===== src/rtl/sevenseg_pkg.sv =====
// Shared types, blanking constants and hex-to-segment table for the 8-digit scanner.
package sevenseg_pkg;

  typedef logic [3:0] hex_t;
  typedef logic [6:0] seg_t;

  localparam seg_t       SEG_BLANK = 7'h7F;
  localparam logic [7:0] AN_OFF    = 8'hFF;

  // Active-low {g,f,e,d,c,b,a} patterns, indexed by hex value.
  localparam seg_t SEG_TABLE [16] = '{
    7'h40, 7'h79, 7'h24, 7'h30, 7'h19, 7'h12, 7'h02, 7'h78,
    7'h00, 7'h10, 7'h08, 7'h03, 7'h46, 7'h21, 7'h06, 7'h0E
  };

endpackage


===== src/rtl/hex_to_7seg.sv =====
// Combinational hex nibble to active-low seven-segment decoder.
module hex_to_7seg
  import sevenseg_pkg::*;
(
  input  hex_t hex,
  output seg_t seg
);

  assign seg = SEG_TABLE[hex];

endmodule


===== src/rtl/sevenseg_scan.sv =====
// Time-multiplexed 8-digit seven-segment scanner with per-frame input snapshot.
// Optional decimal points (dp input, dot output) are enabled by defining SEVENSEG_DP_EN.
module sevenseg_scan
  import sevenseg_pkg::*;
#(
  parameter int CLK_HZ    = 100_000_000,
  parameter int FRAME_HZ  = 1000,
  parameter int BLANK_CYC = 64
) (
  input  logic       clock,
  input  logic       reset,
  input  hex_t [7:0] digits,
  input  logic [7:0] enable,
`ifdef SEVENSEG_DP_EN
  input  logic [7:0] dp,
`endif
  output logic [7:0] an,
  output seg_t       digit,
  output logic       frame_sync
`ifdef SEVENSEG_DP_EN
  ,
  output logic       dot
`endif
);

  localparam int SLOT = CLK_HZ / (FRAME_HZ * 8);
  localparam int PW   = (SLOT > 1) ? $clog2(SLOT) : 1;
  localparam logic [PW-1:0] LAST  = PW'(SLOT - 1);
  localparam logic [PW-1:0] BLANK = PW'(BLANK_CYC);

  generate
    if (SLOT <= BLANK_CYC) begin : g_bad_slot
      $error("sevenseg_scan: slot length must exceed BLANK_CYC");
    end
  endgenerate

  logic [PW-1:0] presc, presc_nxt;
  logic [2:0]    idx, idx_nxt;
  logic          primed;
  logic          snap_take;
  logic          show;
  hex_t [7:0]    snap_digits, dig_src;
  logic [7:0]    snap_enable, en_src;
  seg_t          seg_dec;

  // The first edge after reset acts like a 7->0 wrap so slot 0 starts at once.
  always_comb begin
    presc_nxt = presc;
    idx_nxt   = idx;
    snap_take = 1'b0;
    if (!primed) begin
      presc_nxt = '0;
      idx_nxt   = '0;
      snap_take = 1'b1;
    end else if (presc == LAST) begin
      presc_nxt = '0;
      idx_nxt   = idx + 3'd1;
      snap_take = (idx == 3'd7);
    end else begin
      presc_nxt = presc + PW'(1);
    end
  end

  // Outputs are registered from next-state values so they align with the counters.
  assign dig_src = snap_take ? digits : snap_digits;
  assign en_src  = snap_take ? enable : snap_enable;
  assign show    = (presc_nxt >= BLANK);

  hex_to_7seg u_dec (
    .hex (dig_src[idx_nxt]),
    .seg (seg_dec)
  );

  always_ff @(posedge clock or negedge reset) begin
    if (!reset) begin
      primed      <= 1'b0;
      presc       <= '0;
      idx         <= '0;
      snap_digits <= '0;
      snap_enable <= '0;
      frame_sync  <= 1'b0;
      an          <= AN_OFF;
      digit       <= SEG_BLANK;
    end else begin
      primed     <= 1'b1;
      presc      <= presc_nxt;
      idx        <= idx_nxt;
      frame_sync <= snap_take;
      if (snap_take) begin
        snap_digits <= digits;
        snap_enable <= enable;
      end
      an    <= (show && en_src[idx_nxt]) ? ~(8'h01 << idx_nxt) : AN_OFF;
      digit <= show ? seg_dec : SEG_BLANK;
    end
  end

`ifdef SEVENSEG_DP_EN
  logic [7:0] snap_dp, dp_src;

  assign dp_src = snap_take ? dp : snap_dp;

  always_ff @(posedge clock or negedge reset) begin
    if (!reset) begin
      snap_dp <= '0;
      dot     <= 1'b1;
    end else begin
      if (snap_take) begin
        snap_dp <= dp;
      end
      dot <= ~(show && en_src[idx_nxt] && dp_src[idx_nxt]);
    end
  end
`endif

endmodule


===== config.mk =====
export PLATFORM = asap7
export DESIGN_NAME = sevenseg_scan
export DESIGN_NICKNAME = d
export VERILOG_FILES = /design/src/rtl/sevenseg_pkg.sv /design/src/rtl/hex_to_7seg.sv /design/src/rtl/sevenseg_scan.sv
export SDC_FILE = /design/constraint.sdc
export NUM_CORES = 1
export LEC_CHECK = 0
export ABC_AREA = 1
export ABC_CLOCK_PERIOD_IN_PS = 880
export BUFFER_PORTS_ARGS = -buffer_cell BUFx2_ASAP7_75t_R
export CORE_AREA = 2.5 2.5 13.5 13.7
export CORNER = WC
export CTS_CLUSTER_SIZE = 16
export DETAILED_ROUTE_END_ITERATION = 8
export DIE_AREA = 0 0 16 16.2
export PLACE_DENSITY = 0.92
export SYNTH_ARGS = -nofsm -noshare
export SYNTH_HDL_FRONTEND = slang
export SYNTH_SLANG_ARGS = --single-unit

===== constraint.sdc =====
# times in ps, capacitances in fF
create_clock -name clock -period 880 [get_ports clock]
set_clock_uncertainty 15 [all_clocks]
set_input_delay 44 -clock clock [delete_from_list [all_inputs] [get_ports clock]]
set_output_delay 44 -clock clock [all_outputs]
set_load 2 [all_outputs]

---- Word-level counts from Yosys, hierarchy flattened ----
Memories as Yosys holds them, arrays and structs flattened.
Cells that the tools add are included.
storage, ports and cells
  flip-flop bits (word level) ............. 74
  bits in latches ......................... 0
  memory bits (writable) .................. 0
  memory bits (read-only) ................. 112
  bits of input ports ..................... 42
  output and inout port bits .............. 16
  logic and storage cells ................. 43
  memories kept ........................... 1
operators by class
  $add $sub $neg .......................... 2
  multiply operators ...................... 0
  div/mod/pow operators ................... 0
  magnitude comparators ................... 3
  eq/ne operators ......................... 2
  shifts and indexed selects .............. 1
  multiplexer cells ....................... 16
  bitwise operators ....................... 2
  reduce and logical (&&, ||, !) cells .... 1
memories
  name             words  bits a word  read ports  clocked after Yosys merged registers in  wr ports  line              text
  (no name shown)  16     7            1           0                                        0         hex_to_7seg.sv:9  assign seg = SEG_TABLE[hex];
operator list
  operator               number
  $mux 32                1
  $mux 14                2
  $mux 7                 3
  $mux 8                 2
  $add 14x1->14 const B  1
  $eq 14x14->1 const B   1
  $ge 14x7->1 const B    1
  $bmux 4 s3             1
  $not 8->8              1
  $shl 1x3->8 const A    1
  $mux 3                 2
  $ge 5x5->1 const B     1
  $not 4->5              1
  $lt 3x4->1 const B     1
  $mux 4                 1
  $add 3x1->3 const B    1
  $bmux 1 s3             1
  $eq 3x3->1 const B     1
  $mux 1                 3
  $logic_and 1x1->1      1

---- Logic depth before layout (Yosys ltp) ----
Gate-level depths: netlist of the first run.
  depth in word-level cells ............... 11
  mapped depth ............................ 17
  mapped depth without buffers ............ 15

---- Hierarchy ----
A second synthesis of the first run with hierarchy kept.
second synthesis, totals
  cell total of the unflattened synthesis .. 476
  area, all modules ....................... 64.794 sq um
modules (own cells, without submodules)
  module         times used  cells each  area each (sq um)  seq. area each (sq um)
  sevenseg_scan  1           437         60.405             28.052
  hex_to_7seg    1           39          4.389              0.000

---- Worst setup path after synthesis of the first run ----
No wires, ideal clock.
  kind .................................... register to register
  from .................................... reg presc[9]
  to ...................................... reg digit[3]
  library setup time ...................... 36.8 ps
  arrival time ............................ 616.3 ps
  required time ........................... 828.2 ps
  setup slack ............................. 211.9 ps
  cell stages (with the launch flop) ...... 15
  buffers on the path ..................... 1
  clock period less this slack ............ 668.1 ps
  path through ............................ DFFASRHQNx1 > NAND2x2 > NOR2x1 > NAND2x2 > NOR3x1 > OAI21x1 > NOR2x2 > BUFx6f > NAND2x1 > NAND2x1 > OAI21x1 > OAI21x1 > AOI21x1 > NAND2x1 > NAND2x1
between the ends
  word-level cells in the longest chain between the ends .. 11
  elaborated cells between the ends (all ways) .. 17
  classes of those cells .................. add/sub: 1; order compare: 1; eq/ne: 1; mux: 12; bitwise: 1; memory: 1
ends and longest elaborated chain
  what                                       line                 text
  from (decl)                                sevenseg_scan.sv:37  logic [PW-1:0] presc, presc_nxt;
  from (signal assigned)                     sevenseg_scan.sv:86  presc <= presc_nxt;
  $eq 14x14->1                               sevenseg_scan.sv:55  end else if (presc == LAST) begin
  $mux 1                                     sevenseg_scan.sv:55
  $mux 1                                     sevenseg_scan.sv:51  if (!primed) begin
  $mux 32                                    -
  $bmux 4 s3                                 sevenseg_scan.sv:70  .hex (dig_src[idx_nxt]),
  $mux 4 (not written as such)               sevenseg_scan.sv:70
  $not 4->5 (not written as such)            hex_to_7seg.sv:9
  $mem_v2 16x7                               -
  $mux 7 (not written as such) (2 in a row)  hex_to_7seg.sv:9
  $mux 7 *                                   sevenseg_scan.sv:94  digit <= show ? seg_dec : SEG_BLANK;
  to (signal assigned)                       sevenseg_scan.sv:94
  to (decl)                                  sevenseg_scan.sv:18  output seg_t digit,
Mark *: on every way between the ends. The rest lies on a longest branch, timed or not. The select of a mux whose other input is x is not followed.

---- Worst setup path after layout of the first run ----
  from .................................... reg presc[6]
  to ...................................... reg digit[0]
The elaborated chain is that of the path after synthesis.

==> impl_metrics.env, run 1 <==
export IMPL_rows=40
export IMPL_p_seq_share_pct=42.2
export IMPL_wl_m2_um=459
export IMPL_drt_iter0_drc=180
export IMPL_synth_compound_area_share_pct=17.3
export IMPL_cts_sinks=74
export IMPL_fin_area_sq_um=85.8
export IMPL_wl_m4_um=148
export IMPL_final_cell_mix="BUFx2, NAND2x1, TIEHIx1, DFFASRHQNx1, INVx1"
export IMPL_clk_pin_slew_ps=36
export IMPL_grt_pass1_wl_mm=2.32
export IMPL_worstSetupPathType="reg -> reg"
export IMPL_min_period_over_period_pct=88.2
export IMPL_cts_tree="done"
export IMPL_route_m3_wl_um=748
export IMPL_maxClockFrequency_mhz=1290
export IMPL_placed_area_sq_um=78.0
export IMPL_gr_total_overflow=0
export IMPL_grt_max_degree=39
export IMPL_layout_drive_gt1_share_pct=29.8
export IMPL_post_cts_resize_count=0
export IMPL_worstSetupEndpointType="flip-flop"
export IMPL_fp_dieH_um=16.2
export IMPL_cts_buffers=9
export IMPL_async_reset_ff_share_pct=100
export IMPL_worstHoldPathType="in -> reg"
export IMPL_power_density_nw_per_um2=1790
export IMPL_dr_pass1_iters=3
export IMPL_critPathRequiredTime_ps=927
export IMPL_slew_headroom_pct=18.5
export IMPL_wire_per_inst_um=1.77
export IMPL_r2r_end="digit[0]"
export IMPL_finalMaxSlewViolations=0
export IMPL_ant_nets=0
export IMPL_pwr_share_clk_pct=35.6
export IMPL_status="complete, no violations"
export IMPL_synth_comb_area_leader="simple AND/OR/NAND/NOR gates"
export IMPL_seq_area_frac_synth_pct=40.0
export IMPL_synthCells=511
export IMPL_root_buffer="BUFx4"
export IMPL_grtUsageTotal_pct=6.74
export IMPL_hold_viol=0
export IMPL_rrSetupSlack_ps=103
export IMPL_nFillCells=516
export IMPL_clk_insertion_delay_late_ps=94
export IMPL_dp_cells=700
export IMPL_crit_start="presc[6]"
export IMPL_synth_flop_cell="DFFASRHQNx1"
export IMPL_vias_per_cell=6.24
export IMPL_final_nets=755
export IMPL_max_cap_violations=0
export IMPL_cp_arrival_ps=824
export IMPL_dieWidth_um=16
export IMPL_ys_ff_latch=74
export IMPL_path_max_fanout=13
export IMPL_dieArea_sq_um=259
export IMPL_dp_hpwl_mm=1.04
export IMPL_ios=58
export IMPL_gp_congestion=0.561
export IMPL_synthAdderAreaFrac_pct=0
export IMPL_yosys_warnings=1
export IMPL_worstHoldPathCells=5
export IMPL_layout_commonest_cell="BUFx2"
export IMPL_endpoint="digit[0]"
export IMPL_synth_avg_cell_area_sq_um=0.137
export IMPL_reg2reg_depth=15
export IMPL_leakage_uw=0.789
export IMPL_yosys_area_share_xor_xnor_pct=1.37
export IMPL_core_sq_um=118
export IMPL_vias=4980
export IMPL_finalSetupViolations=0
export IMPL_drcViolationCount=0
export IMPL_yosys_area_share_simple_pct=33.3
export IMPL_rsz0062_at_grt="false"
export IMPL_cts_buffer_depth=2
export IMPL_drt_wl_total_mm=1.41
export IMPL_switchingPower_uw=48.9
export IMPL_power_switching_share_pct=31.8
export IMPL_setup_tns_ps=0
export IMPL_synth_cell_area_sq_um=70.2
export IMPL_instances_no_fill=798
export IMPL_cts_htree_levels=3
export IMPL_syn_to_final_growth_pct=22.2
export IMPL_initial_utilization_pct=59.3
export IMPL_num_antenna_cells=0
export IMPL_worst_slew_pin_slew_ps=261
export IMPL_port_buffers=57
export IMPL_p_comb_share_pct=22.2
export IMPL_reg2reg_from="presc[6]"
export IMPL_vdd_ir_drop_max_mv=1.16
export IMPL_ys_types=31
export IMPL_period_minus_slack_ps=777
export IMPL_grt_pass1_vias=4811
export IMPL_p_int_uw=104
export IMPL_startpoint_type="flip-flop"
[final cells by class]
| type | count | area [sq um] | area share (%) |
|---|---|---|---|
| multi-input cells | 337 | 36.5 | 42.5 |
| tie cells | 75 | 3.28 | 3.82 |
| inverters | 71 | 3.24 | 3.77 |
| clock inverters | 3 | 0.219 | 0.255 |
| repair buffers | 145 | 10.6 | 12.4 |
| clock buffers | 13 | 1.60 | 1.87 |
| well taps | 80 | 2.33 | 2.72 |
| flip-flops and latches | 74 | 28.1 | 32.7 |
[synthesized netlist by cell type (all sizes together) (2+ instances only)]
cell type	n	share of area [%]
OAI21	53	8.8
AND3	9	1.1
AOI21	26	4.3
INV	71	4.6
NOR3	5	1.3
AO21	18	2.2
AND2	15	2.0
BUF	28	3.4
OR3	3	0.37
NAND3	29	6.8
DFFASRHQN	74	40
XNOR2	2	0.46
NAND2	110	14
OA21	6	0.87
XOR2	4	0.91
AOI22	5	1.0
NOR2	48	6.7
[worst min-delay path by stage]
stage	endpoint	startpoint
CTS	digit[6]	reset
finish	snap_digits[13]	digits[13]
detailed placement	snap_digits[29]	digits[29]
global placement	snap_digits[13]	digits[13]
floorplan	an[0]	reset
global route	snap_digits[13]	digits[13]
[power groups by stage]
stage	Sequential (uW)	Combinational [uW]	Clock (uW)
floorplan	66.3	23.2	0
global placement	66.4	28.4	0
detailed placement	66.5	28.9	0
CTS	64.9	33.7	54.7
global route	65.0	36.0	57.5
finish	64.9	34.1	54.7
[layer usage]
metal  track usage, %  part of all wire (%)
M5               2.55                   4.1
M2               13.3                    32
M3               14.7                    53
M4               2.11                    10
M7                  0                     0
M6                  0                     0
[repair_timing]
action,CTS,global route
hold endpoints to repair,76,0
hold buffers,82,0
setup buffers,0,0
[through the flow]
stage | power (uW) | util [%] | hold WS, ps | worst slack [ps]
2_1_floorplan | 89.5 | - | -13.8 | 212
3_3_place_gp | 94.8 | 65.9 | 61.8 | 129
3_5_place_dp | 95.4 | 65.9 | 62.5 | 111
4_1_cts | 153 | 72.5 | 7.70 | 106
5_1_grt | 158 | 72.5 | 5.62 | 72.3
6_report | 154 | 72.5 | 8.79 | 103
[worst max-delay path, stage by stage (launching register included)]
cell	delay, ps
DFFASRHQNx1	125
NOR2x2	38
INVx3	24
NOR2x2	19
NAND2x2	36
OAI21x1	24
AOI21x1	70
NOR2x1	134
NAND2x1	55
NAND2x1	23
OAI21x1	27
AND2x2	44
NAND2x1	26
NAND2x1	33
AOI21x1	21
OAI21x1	25
[cells by family after synthesis]
family,count (synthesis)
flip-flops,74
other,1
buffers and inverters,99
XOR/XNOR,6
AND/OR/NAND/NOR,223
AO/OA/AOI/OAI,108
[registers in the layout, summed over array words and instances, names as in the netlist]
register and flops:
presc 14, an 8, frame_sync 1, digit 7
primed 1, snap_enable 8, snap_digits 32, idx 3
No activity file was read; power rests on OpenSTA's default activity.
==> run 2: changes to the inputs <==
--- a/config.mk
+++ b/config.mk
@@ -7,7 +7,7 @@
 export LEC_CHECK = 0
 export ABC_AREA = 1
 export ABC_CLOCK_PERIOD_IN_PS = 880
-export BUFFER_PORTS_ARGS = -buffer_cell BUFx2_ASAP7_75t_R
+export BUFFER_PORTS_ARGS = -buffer_cell BUFx3_ASAP7_75t_R
 export CORE_AREA = 2.5 2.5 13.5 13.7
 export CORNER = WC
 export CTS_CLUSTER_SIZE = 16
==> impl_metrics.env, run 2 (synthesis results as in run 1) <==
export IMPL_slew_headroom_pct=21.9
export IMPL_final_cell_mix="NAND2x1, BUFx2, TIEHIx1, DFFASRHQNx1, INVx1"
export IMPL_worst_slew_pin_slew_ps=250
export IMPL_root_buffer="BUFx4"
export IMPL_m2_usage_pct=13.7
export IMPL_finalSetupViolations=0
export IMPL_dp_cells=700
export IMPL_cts_buffer_depth=2
export IMPL_core_sq_um=118
export IMPL_p_comb_share_pct=23.2
export IMPL_dieWidth_um=16
export IMPL_drt_wl_total_mm=1.49
export IMPL_fp_dieH_um=16.2
export IMPL_worstSetupPathType="reg -> reg"
export IMPL_dp_hpwl_mm=1.04
export IMPL_startpoint_type="flip-flop"
export IMPL_rsz0062_at_grt="false"
export IMPL_register_area_sq_um=28.1
export IMPL_layout_commonest_cell="NAND2x1"
export IMPL_crit_path_cell_trace="NOR2x2, INVx3, NOR2x2, NAND2x2, OAI21x1, AOI21x1, NOR2x1, NAND2x1, NAND2x1, OAI21x1, OAI21x1, AOI21x1, NAND2x1, NAND2x1"
export IMPL_post_cts_resize_count=0
export IMPL_instances_no_fill=798
export IMPL_gr_max_usage_layer="M3"
export IMPL_worstHoldPathType="in -> reg"
export IMPL_drcViolationCount=0
export IMPL_period_minus_slack_ps=791
export IMPL_num_antenna_cells=0
export IMPL_ios=58
export IMPL_setup_tns_ps=0
export IMPL_path_common_cell="NAND2x1"
export IMPL_clk_pin_slew_ps=39
export IMPL_p_int_uw=100
export IMPL_grt_use_m4_pct=2.48
export IMPL_hold_viol=0
export IMPL_port_buffers=57
export IMPL_status="complete, no violations"
export IMPL_power_switching_share_pct=33.6
export IMPL_cts_tree="done"
export IMPL_gp_congestion=0.558
export IMPL_initial_utilization_pct=59.3
export IMPL_wire_per_inst_um=1.86
export IMPL_path_max_fanout=13
export IMPL_worstSetupEndpointType="flip-flop"
export IMPL_syn_to_final_growth_pct=23.3
export IMPL_min_period_over_period_pct=89.9
export IMPL_gr_total_overflow=0
export IMPL_use_m3_pct=15.7
export IMPL_maxClockFrequency_mhz=1260
export IMPL_multiInputGateArea_sq_um=36.5
export IMPL_critPathRequiredTime_ps=929
export IMPL_path_delay_family="simple AND/OR/NAND/NOR gates"
export IMPL_cpMaxStageDelayCell="NOR2x1"
export IMPL_cts_htree_levels=3
export IMPL_switchingPower_uw=51.1
export IMPL_p_seq_share_pct=42.7
export IMPL_drt_iter0_drc=101
export IMPL_vdd_ir_drop_max_mv=1.25
export IMPL_cts_buffers=9
export IMPL_power_density_nw_per_um2=1760
export IMPL_dieArea_sq_um=259
export IMPL_cts_setup_buffers=0
export IMPL_clk_insertion_delay_late_ps=96
export IMPL_leakage_uw=0.817
export IMPL_vias=4993
export IMPL_dr_pass1_iters=4
export IMPL_layout_drive_gt1_share_pct=29.8
export IMPL_nFillCells=526
export IMPL_slowest_delay_ps=135
export IMPL_path_buf_inv=1
export IMPL_grt_max_degree=38
export IMPL_pwr_share_clk_pct=34.2
export IMPL_largest_reg_flops=32
export IMPL_grtUsageTotal_pct=7.04
export IMPL_grt_pass1_vias=4822
export IMPL_reg_top3="snap_digits (32), presc (14)"
export IMPL_cts_sinks=74
export IMPL_grt_pass1_wl_mm=2.40
export IMPL_max_cap_violations=0
export IMPL_top_register="snap_digits"
export IMPL_whs_ps=5.15
export IMPL_ant_nets=0
export IMPL_cp_arrival_ps=841
export IMPL_vias_per_cell=6.26
export IMPL_rows=40
export IMPL_finalMaxSlewViolations=0
export IMPL_final_nets=755
export IMPL_hold_buffers=82
-- run 2: changes by cell type in the layout (fill, tap and decap cells not counted), moves of 2 or more --
| cell | before | now |
|---|---|---|
| BUFx3 | 2 | 58 |
| BUFx2 | 144 | 87 |
| BUFx8 | 0 | 2 |
| BUFx10 | 3 | 0 |
-- run 2: layout make-up --
cell class,count,share of cell area [%]
Inverter,71,3.74
Clock inverter,5,0.522
Sequential cell,74,32.4
Tie cell,75,3.79
Tap cell,80,2.70
Clock buffer,11,1.47
Multi-Input combinational cell,337,42.2
Timing Repair Buffer,145,13.2
-- run 2: worst paths after layout --
kind	from	slack, ps	depth (start not counted)	to
min	digits[29]	5	5	snap_digits[29]
max in group asynchronous	reset	608	5	an[6]
min reg2reg	snap_digits[25]	64	1	snap_digits[25]
max reg2reg	presc[6]	89	14	digit[3]
max	presc[6]	89	14	digit[3]
min in group asynchronous	reset	8	4	digit[0]
-- run 2: metrics by stage --
| stage | utilization [%] | area [sq um] | power [uW] | setup slack [ps] |
|---|---|---|---|---|
| after CTS | 73.1 | 86.5 | 152 | 104 |
| after detailed placement | 66.6 | 78.8 | 96.3 | 114 |
| after floorplan | - | 73.4 | 89.5 | 212 |
| after global routing | 73.1 | 86.5 | 157 | 57.8 |
| after global placement | 66.6 | 78.8 | 95.7 | 130 |
| final | 73.1 | 86.5 | 152 | 88.8 |
-- run 2: per-layer routing --
metal | wire (um) | vias up | part of all wire [%]
M2 | 474 | 2704 | 32
M5 | 48 | 0 | 3.2
M3 | 814 | 308 | 55
M1 | - | 1932 | -
M7 | 0 | - | 0
M4 | 149 | 49 | 10
M6 | 0 | 0 | 0
-- run 2: tightest hold or removal path: stages --
cell and delay (ps):
BUFx2 23, BUFx3 25, BUFx2 28, OAI21x1 11, OAI21x1 12
-- run 2: power by group through the flow --
| stage | Clock, uW | Sequential [uW] | Combinational (uW) |
|---|---|---|---|
| 2_1_floorplan | 0 | 66.3 | 23.2 |
| 3_3_place_gp | 0 | 66.4 | 29.3 |
| 3_5_place_dp | 0 | 66.5 | 29.8 |
| 4_1_cts | 52.2 | 64.8 | 34.7 |
| 5_1_grt | 54.7 | 65.0 | 37.0 |
| 6_report | 52.0 | 64.9 | 35.2 |
==> run 3: changes to the inputs <==
--- a/config.mk
+++ b/config.mk
@@ -8,12 +8,14 @@
 export ABC_AREA = 1
 export ABC_CLOCK_PERIOD_IN_PS = 880
 export BUFFER_PORTS_ARGS = -buffer_cell BUFx3_ASAP7_75t_R
-export CORE_AREA = 2.5 2.5 13.5 13.7
+export CORE_AREA = 2.5 2.5 13.1 13.3
 export CORNER = WC
 export CTS_CLUSTER_SIZE = 16
 export DETAILED_ROUTE_END_ITERATION = 8
-export DIE_AREA = 0 0 16 16.2
+export DIE_AREA = 0 0 15.6 15.8
 export PLACE_DENSITY = 0.92
 export SYNTH_ARGS = -nofsm -noshare
 export SYNTH_HDL_FRONTEND = slang
+export SYNTH_HIERARCHICAL = 1
+export SYNTH_MINIMUM_KEEP_SIZE = 0
 export SYNTH_SLANG_ARGS = --single-unit
--- a/constraint.sdc
+++ b/constraint.sdc
@@ -3,4 +3,4 @@
 set_clock_uncertainty 15 [all_clocks]
 set_input_delay 44 -clock clock [delete_from_list [all_inputs] [get_ports clock]]
 set_output_delay 44 -clock clock [all_outputs]
-set_load 2 [all_outputs]
+set_load 1 [all_outputs]
==> impl_metrics.env, run 3 <==
export IMPL_dieWidth_um=15.6
export IMPL_period_minus_slack_ps=847
export IMPL_final_cell_mix="BUFx2, NAND2x1, TIEHIx1, DFFASRHQNx1, NOR2x1"
export IMPL_drt_wl_total_mm=1.29
export IMPL_grt_pass1_vias=4372
export IMPL_largest_reg_flops=32
export IMPL_nFillCells=480
export IMPL_dieArea_sq_um=246
export IMPL_grtUsageTotal_pct=6.42
export IMPL_cts_tree="done"
export IMPL_layout_commonest_cell="BUFx2"
export IMPL_syn_to_final_growth_pct=24.3
export IMPL_grt_max_degree=59
export IMPL_reg_top3="snap_digits (32), presc (14)"
export IMPL_route_m3_wl_um=697
export IMPL_pwr_share_clk_pct=33.1
export IMPL_port_buffers=57
export IMPL_status="complete, no violations"
export IMPL_power_switching_share_pct=32.8
export IMPL_cpMaxStageDelayCell="DFFASRHQNx1"
export IMPL_slew_headroom_pct=30.0
export IMPL_wire_per_inst_um=1.70
export IMPL_synth_top_area_share_pct=43.3
export IMPL_synth_top_area_cell="DFFASRHQNx1"
export IMPL_gr_total_overflow=0
export IMPL_finalSetupViolations=0
export IMPL_cts_buffers=9
export IMPL_synth_area_leaders="DFFASRHQNx1, NAND2x1, NOR2x1"
export IMPL_layout_drive_gt1_share_pct=34.4
export IMPL_register_area_sq_um=28.1
export IMPL_wl_m2_um=408
export IMPL_worstHoldPathType="in -> reg"
export IMPL_power_density_nw_per_um2=1820
export IMPL_vdd_ir_drop_max_mv=1.02
export IMPL_hold_viol=0
export IMPL_drcViolationCount=0
export IMPL_num_antenna_cells=0
export IMPL_clk_pin_slew_ps=62
export IMPL_dr_pass1_iters=4
export IMPL_drt_iter0_drc=85
export IMPL_ys_top_cells_by_count="NAND2x1, DFFASRHQNx1, NOR2x1"
export IMPL_core_sq_um=111
export IMPL_wl_m4_um=122
export IMPL_path_delay_family="simple AND/OR/NAND/NOR gates"
export IMPL_leakage_uw=0.780
export IMPL_cts_htree_levels=3
export IMPL_cp_arrival_ps=904
export IMPL_p_int_uw=98.0
export IMPL_fp_dieH_um=15.8
export IMPL_finalMaxSlewViolations=0
export IMPL_cts_buffer_depth=2
export IMPL_p_seq_share_pct=44.1
export IMPL_worstSetupEndpointType="flip-flop"
export IMPL_worstSetupPathType="reg -> reg"
export IMPL_switchingPower_uw=48.1
export IMPL_grt_pass1_wl_mm=2.08
export IMPL_worst_slew_pin_slew_ps=224
export IMPL_maxClockFrequency_mhz=1180
export IMPL_rrSetupSlack_ps=33
export IMPL_crit_path_cell_trace="NOR2x2, INVx1, NOR3x1, NAND2x2, OAI21x1, BUFx6f, AO21x1, NAND2x1, NAND2x1, OAI21x1, NAND2x1, INVx5, OAI21x1, NAND3x1, NAND2x1, OR2x2"
export IMPL_async_reset_ff_share_pct=100
export IMPL_final_nets=721
export IMPL_ant_nets=0
export IMPL_p_comb_share_pct=22.8
export IMPL_hold_buffers=83
export IMPL_rows=39
export IMPL_critPathRequiredTime_ps=938
export IMPL_path_common_cell="NAND2x1"
export IMPL_vias=4510
export IMPL_synthCells=476
export IMPL_worstHoldPathCells=4
export IMPL_clk_insertion_delay_late_ps=100
export IMPL_root_buffer="BUFx2"
export IMPL_p_total_uw=147
export IMPL_dp_hpwl_um=902
export IMPL_vias_per_cell=5.92
export IMPL_multiInputGateArea_sq_um=29.8
export IMPL_path_max_fanout=58
export IMPL_whs_ps=7.99
export IMPL_ys_types=31
export IMPL_gp_congestion=0.539
export IMPL_max_cap_violations=0
export IMPL_synth_flop_cell="DFFASRHQNx1"
export IMPL_ys_ff_latch=74
export IMPL_startpoint_type="flip-flop"
export IMPL_synth_avg_cell_area_sq_um=0.136
export IMPL_cts_setup_buffers=0
export IMPL_cts_sinks=74
export IMPL_seq_area_frac_synth_pct=43.3
export IMPL_top_register="snap_digits"
export IMPL_ios=58
export IMPL_rsz0062_at_grt="false"
export IMPL_cp_num_cells=16
export IMPL_yosys_warnings=33
export IMPL_reg2reg_depth=16
export IMPL_path_buf_inv=3
export IMPL_min_period_over_period_pct=96.2
export IMPL_slowest_delay_ps=127
export IMPL_synth_cell_area_sq_um=64.8
export IMPL_setup_tns_ps=0
export IMPL_initial_utilization_pct=58.4
export IMPL_synth_most_common_cell="NAND2x1"
-- run 3: kinds of logic (layout without fill, tap and decap cells) --
family / after synthesis / count (layout) / synth area share (%)
AND/OR/NAND/NOR: 203 / 203 / 30.0
buffers and inverters: 102 / 236 / 10.7
other: 1 / 75 / 0.0675
XOR/XNOR: 6 / 6 / 1.49
flip-flops: 74 / 74 / 43.3
AO/OA/AOI/OAI: 90 / 90 / 14.4
-- run 3: layer usage --
layer	share of wire [%]	up-vias	track usage [%]
M6	0	0	0
M7	0	-	0
M4	9.4	52	1.80
M5	5.0	0	2.52
M2	32	2368	12.5
M1	-	1782	-
M3	54	308	14.3
-- run 3: power by group through the flow --
stage	logic, uW	clock network [uW]	registers, uW
floorplan	24.6	0	66.4
global placement	26.3	0	66.6
detailed placement	26.7	0	66.7
CTS	31.9	49.0	64.8
global route	35.3	51.9	65.0
finish	33.5	48.6	64.8
-- run 3: final cells by class --
cell class | count | share of cell area (%)
clock buffer | 12 | 1.50
clock inverter | 4 | 0.489
inverter | 56 | 3.29
multi-input combinational | 299 | 36.9
sequential | 74 | 34.8
tap | 78 | 2.82
tie | 75 | 4.07
timing repair buffer | 164 | 16.1
-- run 3: path summary, 6_finish.rpt --
check,from,to
worst max-delay path,presc[12],digit[3]
worst min-delay path,digits[8],snap_digits[8]
worst max register to register,presc[12],digit[3]
worst min register to register,snap_enable[4],snap_enable[4]
max in group asynchronous,reset,an[4]
min in group asynchronous,reset,an[6]
-- run 3: worst reg2reg max path, stage delays in order, from the launching register on --
cell	delay (ps)
DFFASRHQNx1	127
NOR2x2	30
INVx1	22
NOR3x1	49
NAND2x2	27
OAI21x1	62
BUFx6f	79
AO21x1	99
NAND2x1	20
NAND2x1	32
OAI21x1	19
NAND2x1	87
INVx5	35
OAI21x1	31
NAND3x1	30
NAND2x1	25
OR2x2	30
-- run 3: through the flow --
| stage | cell area (sq um) | worst slack (ps) | std cells | util (%) |
|---|---|---|---|---|
| floorplan | 68.0 | 174 | 550 | - |
| finish | 80.6 | 33.4 | 762 | 72.6 |
| global placement | 71.4 | 83.4 | 643 | 64.4 |
| global route | 80.6 | 12.1 | 762 | 72.6 |
| detailed placement | 71.4 | 66.7 | 643 | 64.4 |
| CTS | 79.1 | 58.5 | 742 | 71.3 |
